==> src/rtl/la_capture_core.sv <==
// la_capture_core: multi-bit logic-analyser capture core with masked
// level/edge trigger, circular pre-trigger buffer and a valid/ready readout.
// Optional build macro LA_TRIG_COUNT_EN adds trig_cnt_i: the capture fires on
// trigger occurrence trig_cnt_i+1 seen in WAIT instead of the first one.
//
// state | meaning
// IDLE  | waiting for arm
// FILL  | writing the pre-trigger history, triggers ignored
// WAIT  | circular writes, looking for the trigger
// POST  | writing the remaining post-trigger samples
// DONE  | buffer valid, waiting for readout or re-arm
// READ  | streaming the buffer oldest-first
module la_capture_core #(
    parameter int DATA_W   = 8,
    parameter int TRIG_W   = 4,
    parameter int ADDR_W   = 9,
    parameter int PRE_TRIG = 64
) (
    input  logic              clk_i,
    input  logic              rst_i,
    input  logic              arm_i,
    input  logic              abort_i,
    input  logic [DATA_W-1:0] data_i,
    input  logic [TRIG_W-1:0] trig_i,
    input  logic [TRIG_W-1:0] trig_mask_i,
    input  logic [TRIG_W-1:0] trig_val_i,
    input  logic [TRIG_W-1:0] trig_edge_i,
`ifdef LA_TRIG_COUNT_EN
    input  logic [15:0]       trig_cnt_i,
`endif
    input  logic              rd_start_i,
    input  logic              rd_ready_i,
    output logic              rd_valid_o,
    output logic [DATA_W-1:0] rd_data_o,
    output logic              rd_last_o,
    output logic              busy_o,
    output logic              triggered_o,
    output logic              done_o,
    output logic [ADDR_W-1:0] trig_pos_o
);
    localparam int DEPTH    = 2**ADDR_W;
    localparam int POST_LEN = DEPTH - PRE_TRIG;
    localparam int RW       = ADDR_W + 1;

    localparam logic [ADDR_W-1:0] PRE_OFS  = ADDR_W'(PRE_TRIG);
    localparam logic [ADDR_W-1:0] FILL_LD  = ADDR_W'((PRE_TRIG > 0) ? PRE_TRIG - 1 : 0);
    // The trigger sample itself is one of the POST_LEN writes, so POST runs POST_LEN-1 cycles.
    localparam logic [ADDR_W-1:0] POST_LD  = ADDR_W'((POST_LEN > 1) ? POST_LEN - 2 : 0);
    localparam logic [RW-1:0]     RD_BEATS = RW'(DEPTH);
    localparam logic [RW-1:0]     RD_ONE   = RW'(1);

    typedef enum logic [2:0] {
        S_IDLE,
        S_FILL,
        S_WAIT,
        S_POST,
        S_DONE,
        S_READ
    } state_t;

    state_t state_q, state_d;

    logic [TRIG_W-1:0] trig_q;
    logic [TRIG_W-1:0] bit_hit;
    logic              trig_hit;
    logic              trig_take;

    logic [ADDR_W-1:0] wr_ptr_q;
    logic [ADDR_W-1:0] cnt_q;
    logic [ADDR_W-1:0] trig_pos_q;
    logic              triggered_q;
    logic              done_q;
    logic              wr_en;

    logic              arm_go;
    logic              cap_go;
    logic              fin_go;
    logic              rd_go;

    logic [DATA_W-1:0] mem [DEPTH];
    logic [ADDR_W-1:0] rd_addr_q;
    logic [RW-1:0]     rd_left_q;
    logic              rd_valid_q;
    logic              rd_last_q;
    logic [DATA_W-1:0] rd_data_q;
    logic              rd_load;

    // Unmasked bits must match the value; edge bits additionally need the previous sample to differ.
    assign bit_hit  = ~trig_mask_i
                    | (~(trig_i ^ trig_val_i) & (~trig_edge_i | (trig_q ^ trig_val_i)));
    assign trig_hit = &bit_hit;

`ifdef LA_TRIG_COUNT_EN
    logic [15:0] occ_q;

    assign trig_take = trig_hit && (occ_q == trig_cnt_i);

    // Count trigger occurrences in WAIT that are passed over as ordinary samples.
    always_ff @(posedge clk_i or posedge rst_i) begin
        if (rst_i) begin
            occ_q <= '0;
        end else if (arm_go) begin
            occ_q <= '0;
        end else if ((state_q == S_WAIT) && trig_hit && !trig_take && !abort_i) begin
            occ_q <= occ_q + 16'd1;
        end
    end
`else
    assign trig_take = trig_hit;
`endif

    assign wr_en = (state_q == S_FILL) || (state_q == S_WAIT) || (state_q == S_POST);

    // State register.
    always_ff @(posedge clk_i or posedge rst_i) begin
        if (rst_i) begin
            state_q <= S_IDLE;
        end else begin
            state_q <= state_d;
        end
    end

    // Next-state logic and single-cycle control strobes; abort overrides everything.
    always_comb begin
        state_d = state_q;
        arm_go  = 1'b0;
        cap_go  = 1'b0;
        fin_go  = 1'b0;
        rd_go   = 1'b0;
        if (abort_i) begin
            state_d = S_IDLE;
        end else begin
            case (state_q)
                S_IDLE: begin
                    if (arm_i) begin
                        arm_go  = 1'b1;
                        state_d = (PRE_TRIG == 0) ? S_WAIT : S_FILL;
                    end
                end
                S_FILL: begin
                    if (cnt_q == '0) begin
                        state_d = S_WAIT;
                    end
                end
                S_WAIT: begin
                    if (trig_take) begin
                        cap_go = 1'b1;
                        if (POST_LEN == 1) begin
                            fin_go  = 1'b1;
                            state_d = S_DONE;
                        end else begin
                            state_d = S_POST;
                        end
                    end
                end
                S_POST: begin
                    if (cnt_q == '0) begin
                        fin_go  = 1'b1;
                        state_d = S_DONE;
                    end
                end
                S_DONE: begin
                    if (arm_i) begin
                        arm_go  = 1'b1;
                        state_d = (PRE_TRIG == 0) ? S_WAIT : S_FILL;
                    end else if (rd_start_i) begin
                        rd_go   = 1'b1;
                        state_d = S_READ;
                    end
                end
                S_READ: begin
                    if (rd_valid_q && rd_ready_i && rd_last_q) begin
                        state_d = S_DONE;
                    end
                end
                default: state_d = S_IDLE;
            endcase
        end
    end

    // Write pointer, phase down-counter, trigger position and status flags.
    always_ff @(posedge clk_i or posedge rst_i) begin
        if (rst_i) begin
            trig_q      <= '0;
            wr_ptr_q    <= '0;
            cnt_q       <= '0;
            trig_pos_q  <= '0;
            triggered_q <= 1'b0;
            done_q      <= 1'b0;
        end else begin
            trig_q <= trig_i;
            if (abort_i) begin
                triggered_q <= 1'b0;
                done_q      <= 1'b0;
            end else if (arm_go) begin
                wr_ptr_q    <= '0;
                cnt_q       <= FILL_LD;
                triggered_q <= 1'b0;
                done_q      <= 1'b0;
            end else begin
                if (wr_en) begin
                    wr_ptr_q <= wr_ptr_q + 1'b1;
                end
                if (cap_go) begin
                    trig_pos_q  <= wr_ptr_q;
                    triggered_q <= 1'b1;
                    cnt_q       <= POST_LD;
                end else if ((state_q == S_FILL) || (state_q == S_POST)) begin
                    cnt_q <= cnt_q - 1'b1;
                end
                if (fin_go) begin
                    done_q <= 1'b1;
                end
            end
        end
    end

    // Capture buffer write port; contents are not reset.
    always_ff @(posedge clk_i) begin
        if (wr_en) begin
            mem[wr_ptr_q] <= data_i;
        end
    end

    // A new word is fetched whenever the output register is empty or being consumed.
    assign rd_load = (state_q == S_READ) && (!rd_valid_q || rd_ready_i);

    // Readout: synchronous buffer read straight into the output register.
    always_ff @(posedge clk_i or posedge rst_i) begin
        if (rst_i) begin
            rd_addr_q  <= '0;
            rd_left_q  <= '0;
            rd_valid_q <= 1'b0;
            rd_last_q  <= 1'b0;
            rd_data_q  <= '0;
        end else if (abort_i) begin
            rd_left_q  <= '0;
            rd_valid_q <= 1'b0;
            rd_last_q  <= 1'b0;
        end else if (rd_go) begin
            rd_addr_q  <= trig_pos_q - PRE_OFS;
            rd_left_q  <= RD_BEATS;
            rd_valid_q <= 1'b0;
            rd_last_q  <= 1'b0;
        end else if (rd_load) begin
            if (rd_left_q != '0) begin
                rd_data_q  <= mem[rd_addr_q];
                rd_valid_q <= 1'b1;
                rd_last_q  <= (rd_left_q == RD_ONE);
                rd_addr_q  <= rd_addr_q + 1'b1;
                rd_left_q  <= rd_left_q - 1'b1;
            end else begin
                rd_valid_q <= 1'b0;
                rd_last_q  <= 1'b0;
            end
        end
    end

    assign rd_valid_o  = rd_valid_q;
    assign rd_data_o   = rd_data_q;
    assign rd_last_o   = rd_last_q;
    assign busy_o      = wr_en;
    assign triggered_o = triggered_q;
    assign done_o      = done_q;
    assign trig_pos_o  = trig_pos_q;

endmodule

==> config.mk <==
export PLATFORM = ihp-sg13g2
export DESIGN_NAME = la_capture_core
export DESIGN_NICKNAME = d
export VERILOG_FILES = /design/src/rtl/la_capture_core.sv
export SDC_FILE = /design/constraint.sdc
export NUM_CORES = 2
export LEC_CHECK = 0
export ABC_CLOCK_PERIOD_IN_PS = 2000
export BUFFER_PORTS_ARGS = -buffer_cell sg13g2_buf_2
export CAP_MARGIN = 20
export CORE_MARGIN = 25
export CORE_UTILIZATION = 36
export CTS_CLUSTER_DIAMETER = 60
export CTS_CLUSTER_SIZE = 6
export DETAILED_ROUTE_END_ITERATION = 7
export GPL_TIMING_DRIVEN = 0
export REMOVE_ABC_BUFFERS = 1
export SLEW_MARGIN = 15
export SYNTH_ARGS = -nofsm -noshare
export SYNTH_HDL_FRONTEND = slang
export SYNTH_SLANG_ARGS = --single-unit
==> constraint.sdc <==
create_clock -name clk_i -period 2 [get_ports clk_i]
set_clock_uncertainty 0.2 [all_clocks]
set_input_delay 0.2 -clock clk_i [delete_from_list [all_inputs] [get_ports clk_i]]
set_output_delay 0.2 -clock clk_i [all_outputs]
set_load 0.01 [all_outputs]
# [Word level (Yosys, flattened, before mapping)]
# Memories as Yosys holds them, arrays and structs flattened. A register that Yosys moved wholly into a read port is not among the register bits.
# Index checks and enable logic that the tools add are counted.
[word_totals] memories=1 inputBits=30 ram_bits=4096 ff_bits=57 word_cells=118
[memory_table] memory="mem" depth=512 word_bits=8 read_ports=1 rd_clocked_by_memory_dff=1 write_ports=1 line="80" rtl="logic [DATA_W-1:0] mem [DEPTH];"
[op_classes] bitwise=11 muxes=50 add_sub_neg=5 n_reduce_logical=28 eq_ne=12
[ops] operator="2-to-1 mux 9 bit" count=8
[ops] operator="2-to-1 mux 10 bit" count=4
[ops] operator="2-to-1 mux 1 bit" count=29
[ops] operator="2-to-1 mux 3 bit" count=8
[ops] operator="adder 9 x 1 -> 9 bit (second input constant)" count=2
[ops] operator="case mux 3 bit (6 select lines)" count=1
[ops] operator="nonzero test 3 bit" count=5
[ops] operator="NOT 4 bit" count=3
[ops] operator="equality test 10 x 1 -> 1 bit (second input constant)" count=1
[ops] operator="nonzero test 10 bit" count=1
[ops] operator="subtractor 10 x 1 -> 10 bit (second input constant)" count=1
[ops] operator="zero test 9 bit" count=1
[ops] operator="!= test 3 bit (second input constant)" count=3
[ops] operator="subtractor 9 x 1 -> 9 bit (second input constant)" count=1
[ops] operator="subtractor 9 x 7 -> 9 bit (second input constant)" count=1
[ops] operator="OR 4 bit" count=2
[ops] operator="AND reduction 4 bit" count=2
[ops] operator="XOR 4 bit" count=2
[ops] operator="equality test 3 x 2 -> 1 bit (second input constant)" count=2
[ops] operator="equality test 3 bit (second input constant)" count=2
[ops] operator="!= test 3 x 2 -> 1 bit (second input constant)" count=2
[ops] operator="AND reduction 2 bit" count=3
[ops] operator="AND reduction 3 bit" count=2
[ops] operator="AND reduction 6 bit" count=1
[ops] operator="other kinds (10)" count=19

# [Longest topological paths before layout]
[logic_depth] word_depth=11 depth_mapped=14 ltp_nobuf=9

# [Worst setup path after synthesis]
# OpenSTA, ideal clock, no wires.
[synth_path] path_kind="reg-to-reg" from="reg rd_addr_q[0]" to="reg rd_data_q[3], in the netlist rd_data_o[3], read port of mem" t_arrival_ns=1.493 path_stages_with_launch=12 period_less_slack_ns=1.817 path_slack_ns=0.183 path_cell_list="dfrbpq_1 -> buf_16 -> buf_16 -> buf_16 -> buf_8 -> buf_8 -> mux4_1 -> a221oi_1 -> nand2_1 -> a221oi_1 -> nor4_2 -> or4_1"
[synth_lines] element="start, declared" line="81" rtl="logic [ADDR_W-1:0] rd_addr_q;"
[synth_lines] element="start signal, assigned" line="241" rtl="rd_addr_q <= trig_pos_q - PRE_OFS;"
[synth_lines] element="start signal, assigned" line="250" rtl="rd_addr_q <= rd_addr_q + 1'b1;"
[synth_lines] element="end, declared" line="85" rtl="logic [DATA_W-1:0] rd_data_q;"

==> qor.yml <==
outcome:
  status: "finished with violations"
  violations: "fanout limit, setup timing"
pwr:
  p_per_area_nw_per_um2: 518
  power_frac_seq: 0.512
  clkPwrFrac: 0.441
  ir_worst_vdd_uv: 19100
  p_leak_nw: 39100
  pwr-share-comb: 0.047
  p_sw_w: 0.0380
  p_int_w: 0.190
  switching_share: 0.166
sta:
  finalSetupTns_ns: -886.00
  hold_violations: 0
  tightest_slew_ns: 0.990
  drv_fanout: 10
  rsz0062_at_grt: "yes"
  setup_viol: 3327
  min_period_ns: 3.38
  max_slew_margin: 0.605
  max_freq_mhz: 296
  setup_ws_ns: -1.38
  fin_crit_sh: 1.69
  drv_slew: 0
cells_and_area:
  finish.utilization: 0.438
  nets: 19366
  layout_commonest_cell: "mux2_1"
  ff_latch_area_sq_um: 204000
  multiInputGateArea_sq_um: 138000
  final_cell_mix: "4193 x mux2_1, 4146 x dfrbpq_1, 4096 x tiehi"
  area_growth_pct: 21.5
  nFillCells: 54984
  drive_gt1_frac: 0.113
grt:
  grtUsageTotal: 0.109
  antenna_found_initial: 62
  grt_pass1_wl_mm: 1310
  grt_max_degree: 17
  grt_pass1_vias: 131834
  grt_overflow_total: 0
clock_network:
  cts-root-buf: "buf_16"
  insertion_delay_ns: 0.59
  cts_tree: "done"
  clk_pin_slew_ns: 0.02
  clk_path_buf_depth: 5
  cts_num_sinks: 4161
  cts_buffers: 903
  h-tree-depth: 7
route:
  firstDrtPassIters: 5
  wl_per_cell_um: 50.2
  dr_total_vias: 129269
  drc_errors: 0
  first_iter_violations: 9641
  vias_per_cell: 6.62
  wirelength_mm: 981
  postRouteAntennaNets: 0
critical_path:
  slowest_stage: "a221oi_1"
  worst_setup_path_end_kind: "register"
  crit_chain: "buf_16, buf_4, buf_1, buf_2, buf_2, mux4_1, nor2_1, a21oi_1, a22oi_1, a221oi_1, o21ai_1, a221oi_1"
  arrival_ns: 3.61
  cp.required_ns: 2.23
  path_max_fanout: 8
  critPathKind: "register to register"
  critPathLaunchType: "register"
  slowest_delay_ns: 0.70
logic_synthesis:
  ys_seq_area_frac: 0.562
  ys_types: 39
  yosys_most_used_dff: "dfrbpq_1"
  yosys_warnings: 1
  syn_inst: 13885
  syn_avg_cell_area_sq_um: 26.1
  ys_ff_latch: 4161
  synthesis.area_sq_um: 363000
placement:
  port_buffers: 51
  place_hpwl_mm: 726
  place_congestion: 0.449
  dp_slack_ns: -4.47
die:
  dieArea_sq_um: 1110000
  die-width_mm: 1.05
  initial_core_util: 0.361
  io_pins: 52
  tapCellCount: 0
  die_h_mm: 1.05
  rows: 265
  core_sq_um: 1000000
run:
  maxCapViolCount: 0
hold_path:
  hold_class: "register to register"
per-layer routing:
layer | routed length, um | global-route usage | up-vias
Metal5 | 5070 | 0.00140 | -
Metal4 | 56700 | 0.00936 | 216
Metal3 | 459000 | 0.188 | 4354
Metal2 | 460000 | 0.243 | 63101
Metal1 | - | - | 61598
Yosys cell counts (46+ instances only):
library cell  number  area [sq um]
a21oi_1          100           907
a221oi_1         205          2980
a22oi_1          178          1930
and2_1            66           599
buf_1            512          3720
buf_16            46          2090
buf_2            276          2500
buf_4            571          8290
buf_8            252          5940
dfrbpq_1        4161        204000
mux2_1          4194         76100
mux4_1           848         32300
nand2_1          647          4700
nand2b_1         528          4790
nand3_1          130          1180
nor2_1           195          1420
nor3_1            78           708
o21ai_1          635          5760
worst max-delay path: cells and delay by family (launching register included):
| kind | cells | cell delay, ns |
|---|---|---|
| AND/OR/NAND/NOR | 1 | 0.04 |
| flip-flops | 1 | 0.20 |
| AO/OA/AOI/OAI | 5 | 1.61 |
| multiplexers | 1 | 0.14 |
| buffers and inverters | 5 | 1.00 |
per-stage QoR:
step                cell area [sq um]  instances  total power (W)  hold WS, ns
global placement               370000      16374            0.135       0.0843
CTS                            434000      19200            0.227       0.0306
global route                   440000      19489            0.232      0.00281
detailed placement             383000      18040            0.127       0.0883
finish                         441000      19517            0.228        0.106
floorplan                      370000      16323            0.130       0.0322
what timing repair did:
item                                   in CTS  in global routing
hold buffers                               31                  0
endpoints found under the hold margin      56                  0
pin swaps                                 117                152
gates resized for setup                  1037                435
setup buffers                             132                253
setup endpoints to repair                4117               4123
flip-flops by register name (all words and copies together), names as in the netlist, 4 cells and up:
name,flops
trig_pos_o,9
rd_addr_q,9
trig_q,4
rd_data_o,8
rd_left_q,10
cnt_q,9
mem,4096
wr_ptr_q,9
path summary, 6_finish.rpt:
path | endpoint | start | slack (ns) | depth (start not counted)
setup / recovery | rd_data_o[5]$_DFFE_PP0P_ | rd_addr_q[1]$_DFFE_PP0P_ | -1.38 | 12
hold / removal | triggered_o$_DFFE_PP0P_ | triggered_o$_DFFE_PP0P_ | 0.11 | 2
setup reg to reg | rd_data_o[5]$_DFFE_PP0P_ | rd_addr_q[1]$_DFFE_PP0P_ | -1.38 | 12
hold reg to reg | triggered_o$_DFFE_PP0P_ | triggered_o$_DFFE_PP0P_ | 0.11 | 2
max in group asynchronous | cnt_q[4]$_DFFE_PP0P_ | rst_i | -0.10 | 9
min in group asynchronous | rd_data_o[7]$_DFFE_PP0P_ | rst_i | 0.38 | 3
logic make-up (layout without fill, tap and decap cells):
group	Yosys count	in the layout	share of synthesized area
mux	5042	5042	0.299
flops	4161	4161	0.562
simple gates	1827	1827	0.0425
buf+inv	1682	3145	0.0625
compound gates	1142	1142	0.0328
xor+xnor	30	30	0.00120
other cells	1	4170	0.0000200
final cells by class:
type	count	share of cell area
repair buffers	2108	0.0563
clock buffers	968	0.0995
clock inverters	44	0.000634
inverters	25	0.000383
diodes	74	0.000914
tie cells	4096	0.0675
flip-flops and latches	4161	0.463
multi-input cells	8041	0.312
power by group through the flow:
stage	sequential [W]	combinational, W	clock [W]
global route	0.117	0.0114	0.104
global placement	0.118	0.0176	0
CTS	0.117	0.00974	0.100
detailed placement	0.118	0.00949	0
finish	0.117	0.0107	0.101
floorplan	0.117	0.0126	0
(Power assumes the default switching activity.)
